`src/rtl/shift_seq_pkg.sv`:
```
// Shared types and constants for the shift-register sequencer.
package shift_seq_pkg;

  typedef enum logic [1:0] {
    IDLE  = 2'd0,
    SHIFT = 2'd1,
    GAP   = 2'd2
  } state_e;

  localparam logic [1:0] MODE_HOLD  = 2'b00;
  localparam logic [1:0] MODE_RIGHT = 2'b01;
  localparam logic [1:0] MODE_LEFT  = 2'b10;
  localparam logic [1:0] MODE_LOAD  = 2'b11;

  // Gap counter width: enough to count GAP_CYC cycles, never narrower than 1 bit.
  function automatic int gap_cnt_w(input int gap_cyc);
    return (gap_cyc > 0) ? $clog2(gap_cyc + 1) : 1;
  endfunction

endpackage

```
`src/rtl/shift_seq_reg.sv`:
```
// N-bit universal shift register: hold, shift right, shift left or parallel load.
// Serial fill on both ends is 0.
module shift_seq_reg
  import shift_seq_pkg::*;
#(
  parameter int N = 8
) (
  input  logic         clk,
  input  logic         reset,
  input  logic [1:0]   mode,
  input  logic [N-1:0] d,
  output logic [N-1:0] q
);

  logic [N-1:0] q_d;
  logic [N-1:0] q_q;

  // Next register contents selected by the mode code.
  always_comb begin
    q_d = q_q;
    case (mode)
      MODE_RIGHT: q_d = {1'b0, q_q[N-1:1]};
      MODE_LEFT:  q_d = {q_q[N-2:0], 1'b0};
      MODE_LOAD:  q_d = d;
      default:    q_d = q_q;
    endcase
  end

  // Register storage, cleared on reset.
  always_ff @(posedge clk) begin
    if (reset) begin
      q_q <= '0;
    end else begin
      q_q <= q_d;
    end
  end

  assign q = q_q;

endmodule

```
`src/rtl/shift_seq_ctrl.sv`:
```
// Parallel-to-serial transmit sequencer: accepts a word per handshake, then
// drives the shift register to emit it one bit per cycle, MSB- or LSB-first,
// with stall support and an optional idle gap between words.
module shift_seq_ctrl
  import shift_seq_pkg::*;
#(
  parameter int N       = 8,
  parameter int GAP_CYC = 0
) (
  input  logic         clk,
  input  logic         reset,
  input  logic [N-1:0] in_data,
  input  logic         in_valid,
  output logic         in_ready,
  input  logic         msb_first,
  input  logic         stall,
  output logic         sout,
  output logic         sout_valid,
  output logic         done,
  output logic         busy
);

  localparam int CW = $clog2(N);
  localparam int GW = gap_cnt_w(GAP_CYC);
  localparam logic [CW-1:0] CNT_LAST = CW'(N - 1);
  localparam logic [GW-1:0] GAP_LAST = GW'((GAP_CYC > 0) ? GAP_CYC - 1 : 0);

  state_e         state_q, state_d;
  logic [CW-1:0]  cnt_q, cnt_d;
  logic [GW-1:0]  gap_q, gap_d;
  logic           dir_q, dir_d;
  logic [1:0]     mode;
  logic [N-1:0]   sr_q;
  logic           accept;
  logic           last_bit;

  shift_seq_reg #(.N(N)) u_reg (
    .clk   (clk),
    .reset (reset),
    .mode  (mode),
    .d     (in_data),
    .q     (sr_q)
  );

  // Next-state, counter, shift-mode and handshake decode.
  always_comb begin
    state_d    = state_q;
    cnt_d      = cnt_q;
    gap_d      = gap_q;
    dir_d      = dir_q;
    mode       = MODE_HOLD;
    in_ready   = 1'b0;
    sout_valid = 1'b0;
    done       = 1'b0;
    last_bit   = 1'b0;

    case (state_q)
      IDLE: begin
        in_ready = 1'b1;
      end
      SHIFT: begin
        sout_valid = !stall;
        last_bit   = !stall && (cnt_q == CNT_LAST);
        done       = last_bit;
        // Back-to-back reload is only possible when no gap is configured.
        in_ready   = last_bit && (GAP_CYC == 0);
        if (!stall) begin
          mode  = dir_q ? MODE_LEFT : MODE_RIGHT;
          cnt_d = cnt_q + 1'b1;
        end
        if (last_bit) begin
          cnt_d = '0;
          if (GAP_CYC > 0) begin
            state_d = GAP;
            gap_d   = '0;
          end else begin
            state_d = IDLE;
          end
        end
      end
      GAP: begin
        gap_d = gap_q + 1'b1;
        if (gap_q == GAP_LAST) begin
          state_d = IDLE;
          gap_d   = '0;
        end
      end
      default: begin
        state_d = IDLE;
      end
    endcase

    // A load overrides any shift decided above, including the last-bit reload.
    accept = in_valid && in_ready;
    if (accept) begin
      mode    = MODE_LOAD;
      dir_d   = msb_first;
      cnt_d   = '0;
      state_d = SHIFT;
    end
  end

  // Control state registers.
  always_ff @(posedge clk) begin
    if (reset) begin
      state_q <= IDLE;
      cnt_q   <= '0;
      gap_q   <= '0;
      dir_q   <= 1'b1;
    end else begin
      state_q <= state_d;
      cnt_q   <= cnt_d;
      gap_q   <= gap_d;
      dir_q   <= dir_d;
    end
  end

  assign sout = dir_q ? sr_q[N-1] : sr_q[0];
  assign busy = (state_q != IDLE);

endmodule

```
`config.mk`:
```
export PLATFORM = asap7
export DESIGN_NAME = shift_seq_ctrl
export DESIGN_NICKNAME = d
export VERILOG_FILES = /design/src/rtl/shift_seq_pkg.sv /design/src/rtl/shift_seq_reg.sv /design/src/rtl/shift_seq_ctrl.sv
export SDC_FILE = /design/constraint.sdc
export NUM_CORES = 1
export LEC_CHECK = 0
export ABC_AREA = 1
export BUFFER_PORTS_ARGS = -buffer_cell BUFx3_ASAP7_75t_R
export CELL_PAD_IN_SITES_DETAIL_PLACEMENT = 1
export CELL_PAD_IN_SITES_GLOBAL_PLACEMENT = 2
export CORE_MARGIN = 1.2
export CORE_UTILIZATION = 38
export CORNER = BC
export CTS_BUF_LIST = BUFx8_ASAP7_75t_R
export DETAILED_ROUTE_END_ITERATION = 8
export PLACE_DENSITY = 0.87
export SYNTH_ARGS = -nofsm -noshare
export SYNTH_HDL_FRONTEND = slang
export SYNTH_SLANG_ARGS = --single-unit
```
`constraint.sdc`:
```
# times in ps, capacitances in fF
create_clock -name clk -period 330 [get_ports clk]
set_input_delay 66 -clock clk [delete_from_list [all_inputs] [get_ports clk]]
set_output_delay 66 -clock clk [all_outputs]
set_load 2 [all_outputs]
```
Word-level counts from Yosys, hierarchy flattened
Index checks and enable logic that the tools add are counted.

Register bits: 15. Input bits: 13. Output and inout port bits: 5. Logic and storage cells: 47.

Add/subtract/negate cells: 2. Equality and inequality tests: 12. Multiplexer cells: 16. Bitwise gates (word level): 1. Reduce and logical (&&, ||, !) cells: 10.

Operators by type and width (count): one-hot mux 8 bit (3 select lines) (1); two-way mux 2 bit (6); == test 2 bit, second input constant (3); two-way mux 3 bit (2); inequality test 2 bit, second input constant (3); inequality test 3 bit, second input constant (2); one-hot mux 2 bit (3 select lines) (1); AND reduction 3 bit (2); two-way mux 1 bit (5); == test 2 x 1 -> 1 bit, second input constant (2); adder 3 x 1 -> 3 bit, second input constant (1); == test 3 bit, second input constant (1); nonzero test 3 bit (1); logical AND 1 bit (2); logical NOT 2 bit (1); inequality test 2 x 1 -> 1 bit, second input constant (1); one-hot mux 1 bit (2 select lines) (1); AND reduction 2 bit (1); nonzero test 2 bit (1); OR reduction 2 bit (1); adder 1 bit, second input constant (1); logical NOT 1 bit (1); NOT 1 bit (1).

Longest topological paths before layout
Gate-level depths: netlist (run 1).

Depth in word-level cells: 7. Mapped depth: 7. Mapped depth without buffers: 7.

By module
From an unflattened synthesis (run 1), not the netlist that was laid out.

Cells, all modules: 99. Area, all modules: 12.466 µm².

By module, submodules not included: shift_seq_reg (instances 1, cells each 66, area each 8.106 µm², seq. area each 2.333 µm²); shift_seq_ctrl (instances 1, cells each 33, area each 4.359 µm², seq. area each 1.458 µm²).

Worst setup path after synthesis (run 1)
OpenSTA, ideal clock, no wires.

Path kind: input to output. From: in stall. To: out done. Data arrival time: 111.3 ps. Path slack: 152.7 ps. Stages on the path: 3. Path buffers: 0. Cells stage by stage: NOR2x2 > INVx1 > NOR2x1.

Cells in the longest elaborated chain, start to end: 3.

Ends and longest elaborated chain: start: declaration (RTL line shift_seq_ctrl.sv:16) `input logic stall,`; logical NOT 1 bit; logical AND 1 bit (RTL line shift_seq_ctrl.sv:63) `last_bit = !stall && (cnt_q == CNT_LAST);`; two-way mux 1 bit; end: declaration (RTL line shift_seq_ctrl.sv:19) `output logic done,`.

Every way passes these cells.

Worst setup path after layout (run 1)
From: reg state_q[0]. To: out done.

Cells in the longest elaborated chain, start to end: 2.

Ends and longest elaborated chain: start: declaration (RTL line shift_seq_ctrl.sv:28) `state_e state_q, state_d;`; start signal: assignment (RTL line shift_seq_ctrl.sv:111) `state_q <= state_d;`; == test 2 x 1 -> 1 bit (RTL line shift_seq_ctrl.sv:57) `case (state_q)`; two-way mux 1 bit.

Every way passes these cells.

==> results of run 1 <==
[logic make-up (layout without fill, tap and decap cells)]
kind of cell           after synthesis  after routing  synth area share [%]
and+or+nand+nor                     28             28                  23.3
AOI/OAI and AO/OA                   38             38                  34.3
DFF                                 13             13                  31.7
buffers and inverters               25             44                  10.6
[synthesized netlist by cell type, drive strengths merged]
| cell | count | area, um^2 |
|---|---|---|
| OR2 | 1 | 0.117 |
| OAI21 | 3 | 0.350 |
| NAND2 | 10 | 0.991 |
| DFFHQN | 13 | 3.79 |
| AO21 | 12 | 1.06 |
| INV | 23 | 1.11 |
| AOI21 | 23 | 2.68 |
| AND3 | 3 | 0.262 |
| NOR3 | 1 | 0.160 |
| BUF | 2 | 0.160 |
| NOR2 | 13 | 1.25 |
[worst max-delay path by stage]
stage | startpoint | end | slack (ps) | depth (start not counted)
6_report | state_q[0]$_SDFFE_PP0P_ | done | 106 | 4
4_1_cts | state_q[0]$_SDFFE_PP0P_ | done | 105 | 4
2_1_floorplan | stall | done | 153 | 3
3_5_place_dp | stall | done | 123 | 5
3_3_place_gp | stall | done | 125 | 5
5_1_grt | state_q[0]$_SDFFE_PP0P_ | done | 100 | 4
[power breakdown]
group          leakage (uW)  switching (uW)  total [uW]  internal (uW)
sequential          0.00208            3.91        69.6           65.7
clock              0.000473            21.2        63.0           41.8
combinational       0.00531            24.1        40.1           16.0
total               0.00786            49.3         173            123
[state kept, by name, indices dropped and copies added (netlist names)]
signal / flops
u_reg.q: 8
cnt_q: 3
dir_q: 1
state_q: 1
[final cells by class]
type                       count  area (um^2)  area share (%)
clock inverter                 1       0.0437           0.292
sequential                    13         3.79            25.3
inverter                      23         1.11            7.39
tap                           40         1.17            7.77
timing repair buffer          17         1.49            9.91
clock buffer                   3        0.525            3.50
multi-input combinational     66         6.88            45.9
[routing by layer]
metal	vias to the layer above	GRT usage [%]
M1	366	-
M2	430	10.3
M3	24	7.78
M4	13	2.23
M5	0	1.97
M6	0	0
M7	-	0
[tightest hold or removal path: stages, from the launching register on]
cell,delay [ps]
DFFHQNx1,36
AO21x1,15
AOI21x1,5
[per-stage QoR]
step	cell area (um^2)	std cells	setup WS (ps)	hold WS (ps)	power, uW
2_1_floorplan	11.9	104	153	44.1	102
3_3_place_gp	14.4	159	125	45.1	111
3_5_place_dp	14.4	159	123	45.6	112
4_1_cts	15.0	163	105	46.2	174
5_1_grt	15.0	163	99.8	47.4	179
6_report	15.0	163	106	45.8	173
==> metrics.yaml, run 1 <==
route:
  vias: 833
  routed_via_density: 5.11
  wl_m3_um: 92
  highest_layer: "M5"
  routedWlPerCell_um: 1.34
  first_iter_violations: 10
  drtPass1Iterations: 2
  routed_wl_um: 218
  drc: 0
  wl_m2_um: 103
  final_antenna_net_count: 0
  wl_m4_um: 12
worst_setup_path:
  slowest_delay_ps: 54
  r2r_end: "u_reg.q[1]$_SDFFE_PP0P_"
  worstSetupPathType: "register to output port"
  crit_slowest_cell: "DFFHQNx1"
  crit_path_start_kind: "register"
  rr_startpoint: "cnt_q[0]$_SDFFE_PP0P_"
  path_max_fanout: 6
  worstPathArrival_ps: 158
  path_cells: "NOR2x2 > INVx1 > NOR2x1 > BUFx3"
  worst-path-buf-inv: 2
  crit_family: "flip-flops"
  r2r_cells: 6
  end_kind: "output port"
  worstPathRequired_ps: 264
  reg2reg_slack_ps: 163
sta:
  tns_ps: 0
  finalSetupViolCount: 0
  rsz0062_at_grt: "false"
  worstMarginPinSlew_ps: 58.6
  max_freq_ghz: 4.47
  hold_viol_final: 0
  final_max_slew_viol_count: 0
  max_slew_margin_pct: 81.7
  clock_skew_ps: 1.20
  min_period_ps: 224
  fin_crit_sh_pct: 67.9
hold_path:
  hp-class: "register to register"
  whs_path_depth: 2
  min_to: "u_reg.q[0]$_SDFFE_PP0P_"
  hold_start: "u_reg.q[0]$_SDFFE_PP0P_"
die:
  die_y_um: 8.01
  num_io_pins: 18
  rows: 20
  die-area_um2: 64.1
  initial_utilization_pct: 39.8
  core-area_um2: 30.0
  die_w_um: 8.01
yosys:
  yosysSeqAreaShare_pct: 31.7
  ys_warn_count: 1
  syn_nets: 117
  syn_avg_cell_area_um2: 0.115
  ys_types: 18
  netlist_area_um2: 11.9
  ys_ff_latch: 13
  synthCells: 104
global_route:
  grt_first_pass_wirelength_um: 372
  grt_max_degree: 16
  grt_use_total_pct: 4.52
  grt_pass1_vias: 843
  grt_overflow: 0
final_layout:
  nFillCells: 226
  final_util_pct: 50.0
  area_growth_pct: 25.6
  final_cell_mix: "23 x AOI21x1, 21 x INVx1, 17 x BUFx3"
  n_antenna_cell: 0
  drive_gt1_share_pct: 23.6
  final_common_cell: "AOI21x1"
  layout.nets: 137
placement:
  dp_hpwl_um: 178
  gp_congestion: 0.457
  portBuffers: 17
cts:
  cts_buffers: 3
  postCtsSetupRepairBufs: 0
  cts.sinks: 13
  cts_resized: 0
  insertion_delay_ps: 33
  cts_tree: "built"
  h-tree-depth: 1
  clockBufferDepth: 2
  root_buffer: "BUFx8"
  postCtsHoldBufs: 0
  clk_pin_slew_worst_paths_ps: 10
pwr:
  ir_drop_uv: 6370
  leakagePower_uw: 0.00786
  pwr_density_cell_nw_per_um2: 11500
run_status:
  status: "finished clean"
run:
  timing.max_cap.violations: 0
(Power assumes the default switching activity.)
==> run 2, diff against run 1 <==
CORE_UTILIZATION = 31   (was 38)
PLACE_DENSITY = 0.76   (was 0.87)
clock period = 195 ps   (was 330 ps; I/O delays follow)
==> run 2 against run 1 <==
Net effect: die area increased by 16%; global-route usage decreased by 0.42 points; sequential share of layout area decreased by 0.15 points; hold slack got worse by 25 ps; non-clock buffer count increased by 1; largest cell class unchanged.
==> metrics.yaml, run 2 (synthesis results as in run 1) <==
run_status:
  status: "finished clean"
route:
  routed_wl_um: 234
  routed_via_density: 5.20
  first_iter_violations: 1
  final_antenna_net_count: 0
  drtPass1Iterations: 2
  routedWlPerCell_um: 1.39
  drc: 0
  vias: 873
placement:
  dp_hpwl_um: 184
  portBuffers: 17
  gp_congestion: 0.477
  place_area_um2: 14.6
  dp_cells: 163
final_layout:
  largest_register_ffs: 8
  stdcell_area_um2: 15.3
  final_cell_mix: "23 x AOI21x1, 20 x INVx1, 18 x BUFx3"
  n_antenna_cell: 0
  layout.nets: 138
  final_cells: 168
  final_util_pct: 41.7
  drive_gt1_share_pct: 27.4
  area_growth_pct: 27.8
  nFillCells: 259
  final_common_cell: "AOI21x1"
die:
  die_w_um: 8.61
  num_io_pins: 18
  core-area_um2: 36.6
  die_y_um: 8.61
  initial_utilization_pct: 32.7
  rows: 22
  die-area_um2: 74.1
sta:
  fin_crit_sh_pct: 97.1
  max_freq_ghz: 5.28
  worstMarginPinSlew_ps: 57.6
  clock_skew_ps: 0.770
  tns_ps: 0
  finalSetupViolCount: 0
  max_slew_margin_pct: 82.0
  rsz0062_at_grt: "false"
  min_period_ps: 189
  hold_viol_final: 0
  final_max_slew_viol_count: 0
pwr:
  leakagePower_uw: 0.00810
  pwr_density_cell_nw_per_um2: 19400
  ir_drop_uv: 4320
worst_setup_path:
  cp.depth: 4
  end_kind: "output port"
  slowest_delay_ps: 51
  worst-path-buf-inv: 1
  crit_path_start_kind: "register"
  path_cells: "NOR2x2 > NAND2x2 > OAI21x1 > BUFx3"
  crit_family: "flip-flops"
  worstPathArrival_ps: 150
  r2r_cells: 7
  path_max_fanout: 4
  crit_slowest_cell: "DFFHQNx2"
  worstPathRequired_ps: 156
  worstSetupPathType: "register to output port"
cts:
  cts.sinks: 13
  insertion_delay_ps: 33
  clk_pin_slew_worst_paths_ps: 10
  root_buffer: "BUFx8"
  postCtsHoldBufs: 0
  cts_buffers: 3
  clockBufferDepth: 2
  h-tree-depth: 1
  cts_tree: "built"
run:
  timing.max_cap.violations: 0
global_route:
  grt_overflow: 0
  grt_first_pass_wirelength_um: 397
  grtUsagem2_pct: 9.94
  grt_use_total_pct: 4.10
  grt_max_degree: 16
  grt_use_m3_pct: 6.81
  busiest_layer: "M2"
  grt_pass1_vias: 861
  use_m4_pct: 1.36
hold_path:
  whs_path_depth: 3
  hp-class: "input port to register"
[run 2: cell count changes in the layout (fill, tap and decap cells not counted)]
| cell | change |
|---|---|
| INVx2 | +1 |
| INVx1 | -1 |
| DFFHQNx1 | -3 |
| DFFHQNx2 | +3 |
| BUFx3 | +1 |
[run 2: path summary, 6_finish.rpt]
path | start | end | slack, ps
setup / recovery | cnt_q[1]$_SDFFE_PP0P_ | in_ready | 6
hold / removal | in_data[0] | u_reg.q[0]$_SDFFE_PP0P_ | 20
setup reg to reg | state_q[0]$_SDFFE_PP0P_ | u_reg.q[2]$_SDFFE_PP0P_ | 31
hold reg to reg | u_reg.q[0]$_SDFFE_PP0P_ | u_reg.q[0]$_SDFFE_PP0P_ | 46
[run 2: metrics by stage]
stage / worst slack (ps) / power [uW] / hold slack (ps)
5_1_grt: 0.404 / 305 / 20.7
3_5_place_dp: 24.2 / 189 / 45.3
4_1_cts: 2.78 / 297 / 20.5
3_3_place_gp: 24.3 / 189 / 45.0
6_report: 5.73 / 296 / 20.5
2_1_floorplan: 28.2 / 173 / 43.3
[run 2: final cells by class]
cell class	instances	area [um^2]	share of cell area, %
Timing Repair Buffer	18	1.57	10.3
Inverter	23	1.12	7.35
Sequential cell	13	3.83	25.1
Clock buffer	3	0.525	3.44
Multi-Input combinational cell	66	6.88	45.1
Tap cell	44	1.28	8.40
Clock inverter	1	0.0437	0.287
[run 2: tightest hold or removal path, cell delays in order]
cell and delay, ps:
BUFx3 10, AOI21x1 8, AOI21x1 7
[run 2: where the power goes]
part / internal [uW] / leakage [uW] / switching (uW)
Clock: 70.7 / 0.000473 / 37.8
Combinational: 27.8 / 0.00542 / 41.7
Sequential: 111 / 0.00220 / 6.40
[run 2: what timing repair did]
action | in CTS | in global routing
pin swaps | 0 | 0
setup buffers | 0 | 1
setup endpoints to repair | 1 | 2
gates resized for setup | 1 | 3
gates cloned | 0 | 0
[run 2: routing by layer]
metal | routed length (um) | part of all wire, % | vias to the layer above
M7 | 0 | 0 | -
M6 | 0 | 0 | 0
M5 | 12 | 5.1 | 0
M4 | 9 | 3.8 | 15
M3 | 100 | 43 | 27
M2 | 111 | 47 | 463
M1 | - | - | 368
==> run 3, diff against run 2 <==
PLACE_DENSITY = 0.75   (was 0.76)
==> run 3 against run 2 <==
Net effect: setup slack gained 0.79 ps; core utilization shrank 0.24 points; clock skew grew 0.14 ps; fmax grew 0.42%; sequential share of layout area grew 0.14 points; non-clock buffer count shrank 1; critical path type unchanged; highest routed layer unchanged.
==> metrics.yaml, run 3 (synthesis results as in run 1) <==
cts:
  insertion_delay_ps: 33
  cts_buffers: 3
  root_buffer: "BUFx8"
  clk_pin_slew_worst_paths_ps: 9
  h-tree-depth: 1
  clockBufferDepth: 2
  cts_tree: "built"
  cts.sinks: 13
  postCtsHoldBufs: 0
final_layout:
  n_antenna_cell: 0
  layout.nets: 137
  drive_gt1_share_pct: 26.8
  final_common_cell: "AOI21x1"
  largest_register_ffs: 8
  area_growth_pct: 27.1
  final_cell_mix: "23 x AOI21x1, 20 x INVx1, 17 x BUFx3"
pwr:
  pwr_density_cell_nw_per_um2: 19300
  p_int_uw: 209
  p_sw_uw: 83.3
  leakagePower_uw: 0.00801
  swShare_pct: 28.5
  pwr-share-seq_pct: 40.3
  ir_drop_uv: 5500
  power_frac_comb_pct: 23.3
  pwr-share-clk_pct: 36.4
die:
  die_y_um: 8.61
  core-area_um2: 36.6
  num_io_pins: 18
  initial_utilization_pct: 32.7
  rows: 22
  die_w_um: 8.61
  die-area_um2: 74.1
hold_path:
  hp-class: "input port to register"
  whs_path_depth: 3
route:
  routedWlPerCell_um: 1.30
  routed_via_density: 5.14
  first_iter_violations: 2
  drtPass1Iterations: 2
  vias: 859
  final_antenna_net_count: 0
  drc: 0
  routed_wl_um: 217
worst_setup_path:
  cp.depth: 4
  slowest_delay_ps: 51
  crit_family: "flip-flops"
  worstSetupPathType: "register to output port"
  path_max_fanout: 4
  r2r_cells: 7
  worstPathRequired_ps: 156
  worst-path-buf-inv: 1
  crit_path_start_kind: "register"
  crit_slowest_cell: "DFFHQNx2"
  path_cells: "NOR2x2 > NAND2x2 > OAI21x1 > BUFx3"
  end_kind: "output port"
  worstPathArrival_ps: 149
sta:
  min_period_ps: 188
  tns_ps: 0
  rsz0062_at_grt: "false"
  finalSetupViolCount: 0
  fin_hold_ws_ps: 20.9
  clock_skew_ps: 0.913
  layout_setup_ws_ps: 6.53
  max_freq_ghz: 5.31
  final_max_slew_viol_count: 0
  worstMarginPinSlew_ps: 56.6
  fin_crit_sh_pct: 96.7
  max_slew_margin_pct: 82.3
  hold_viol_final: 0
global_route:
  grt_overflow: 0
  grt_first_pass_wirelength_um: 367
  grt_max_degree: 16
  grt_pass1_vias: 827
  grt_use_total_pct: 3.85
run:
  timing.max_cap.violations: 0
placement:
  gp_congestion: 0.479
  post-place-ws_ps: 25.3
  dp_hpwl_um: 178
  portBuffers: 17
run_status:
  status: "finished clean"
run 3: path summary, 6_finish.rpt:
check | to | slack, ps | from
min | u_reg.q[0]$_SDFFE_PP0P_ | 21 | in_data[0]
min reg2reg | u_reg.q[0]$_SDFFE_PP0P_ | 46 | u_reg.q[0]$_SDFFE_PP0P_
max | in_ready | 7 | cnt_q[0]$_SDFFE_PP0P_
max reg2reg | u_reg.q[1]$_SDFFE_PP0P_ | 31 | state_q[0]$_SDFFE_PP0P_
run 3: power by group through the flow:
stage	combinational [uW]	sequential (uW)	clock (uW)
3_5_place_dp	69.1	120	0
2_1_floorplan	53.3	120	0
4_1_cts	69.1	118	109
6_report	68.2	118	107
3_3_place_gp	69.0	120	0
5_1_grt	72.4	118	112
run 3: through the flow:
stage	total power [uW]	utilization, %	area (um^2)	instances
global route	303	41.5	15.2	167
detailed placement	189	39.8	14.6	163
finish	293	41.5	15.2	167
global placement	189	39.8	14.6	163
floorplan	173	-	11.9	104
CTS	296	41.4	15.1	167
run 3: repair_timing:
item                                    4_1_cts  5_1_grt
resized for setup                             1        3
pin swaps                                     0        0
setup buffers                                 0        0
endpoints found under the setup margin        1        2
run 3: worst register-to-register path, delay by kind of cell (launching register included):
| family | cells | stage delay (ps) |
|---|---|---|
| DFF | 1 | 52 |
| and+or+nand+nor | 2 | 28 |
| AOI/OAI and AO/OA | 3 | 36 |
| buffers and inverters | 2 | 40 |
run 3: metal layers:
metal	GRT usage [%]	vias up	part of all wire, %	wire length [um]
M6	0	0	0	0
M5	1.36	0	4.1	9
M4	2.23	14	6.5	14
M2	8.70	454	46	99
M3	6.60	25	43	94
M7	0	-	0	0
M1	-	366	-	-
run 3: layout make-up:
cell class,count,area [um^2]
Clock buffer,3,0.525
Clock inverter,1,0.0437
Fill cell,242,21.4
Inverter,23,1.12
Multi-Input combinational cell,66,6.88
Sequential cell,13,3.83
Tap cell,44,1.28
Timing Repair Buffer,17,1.49
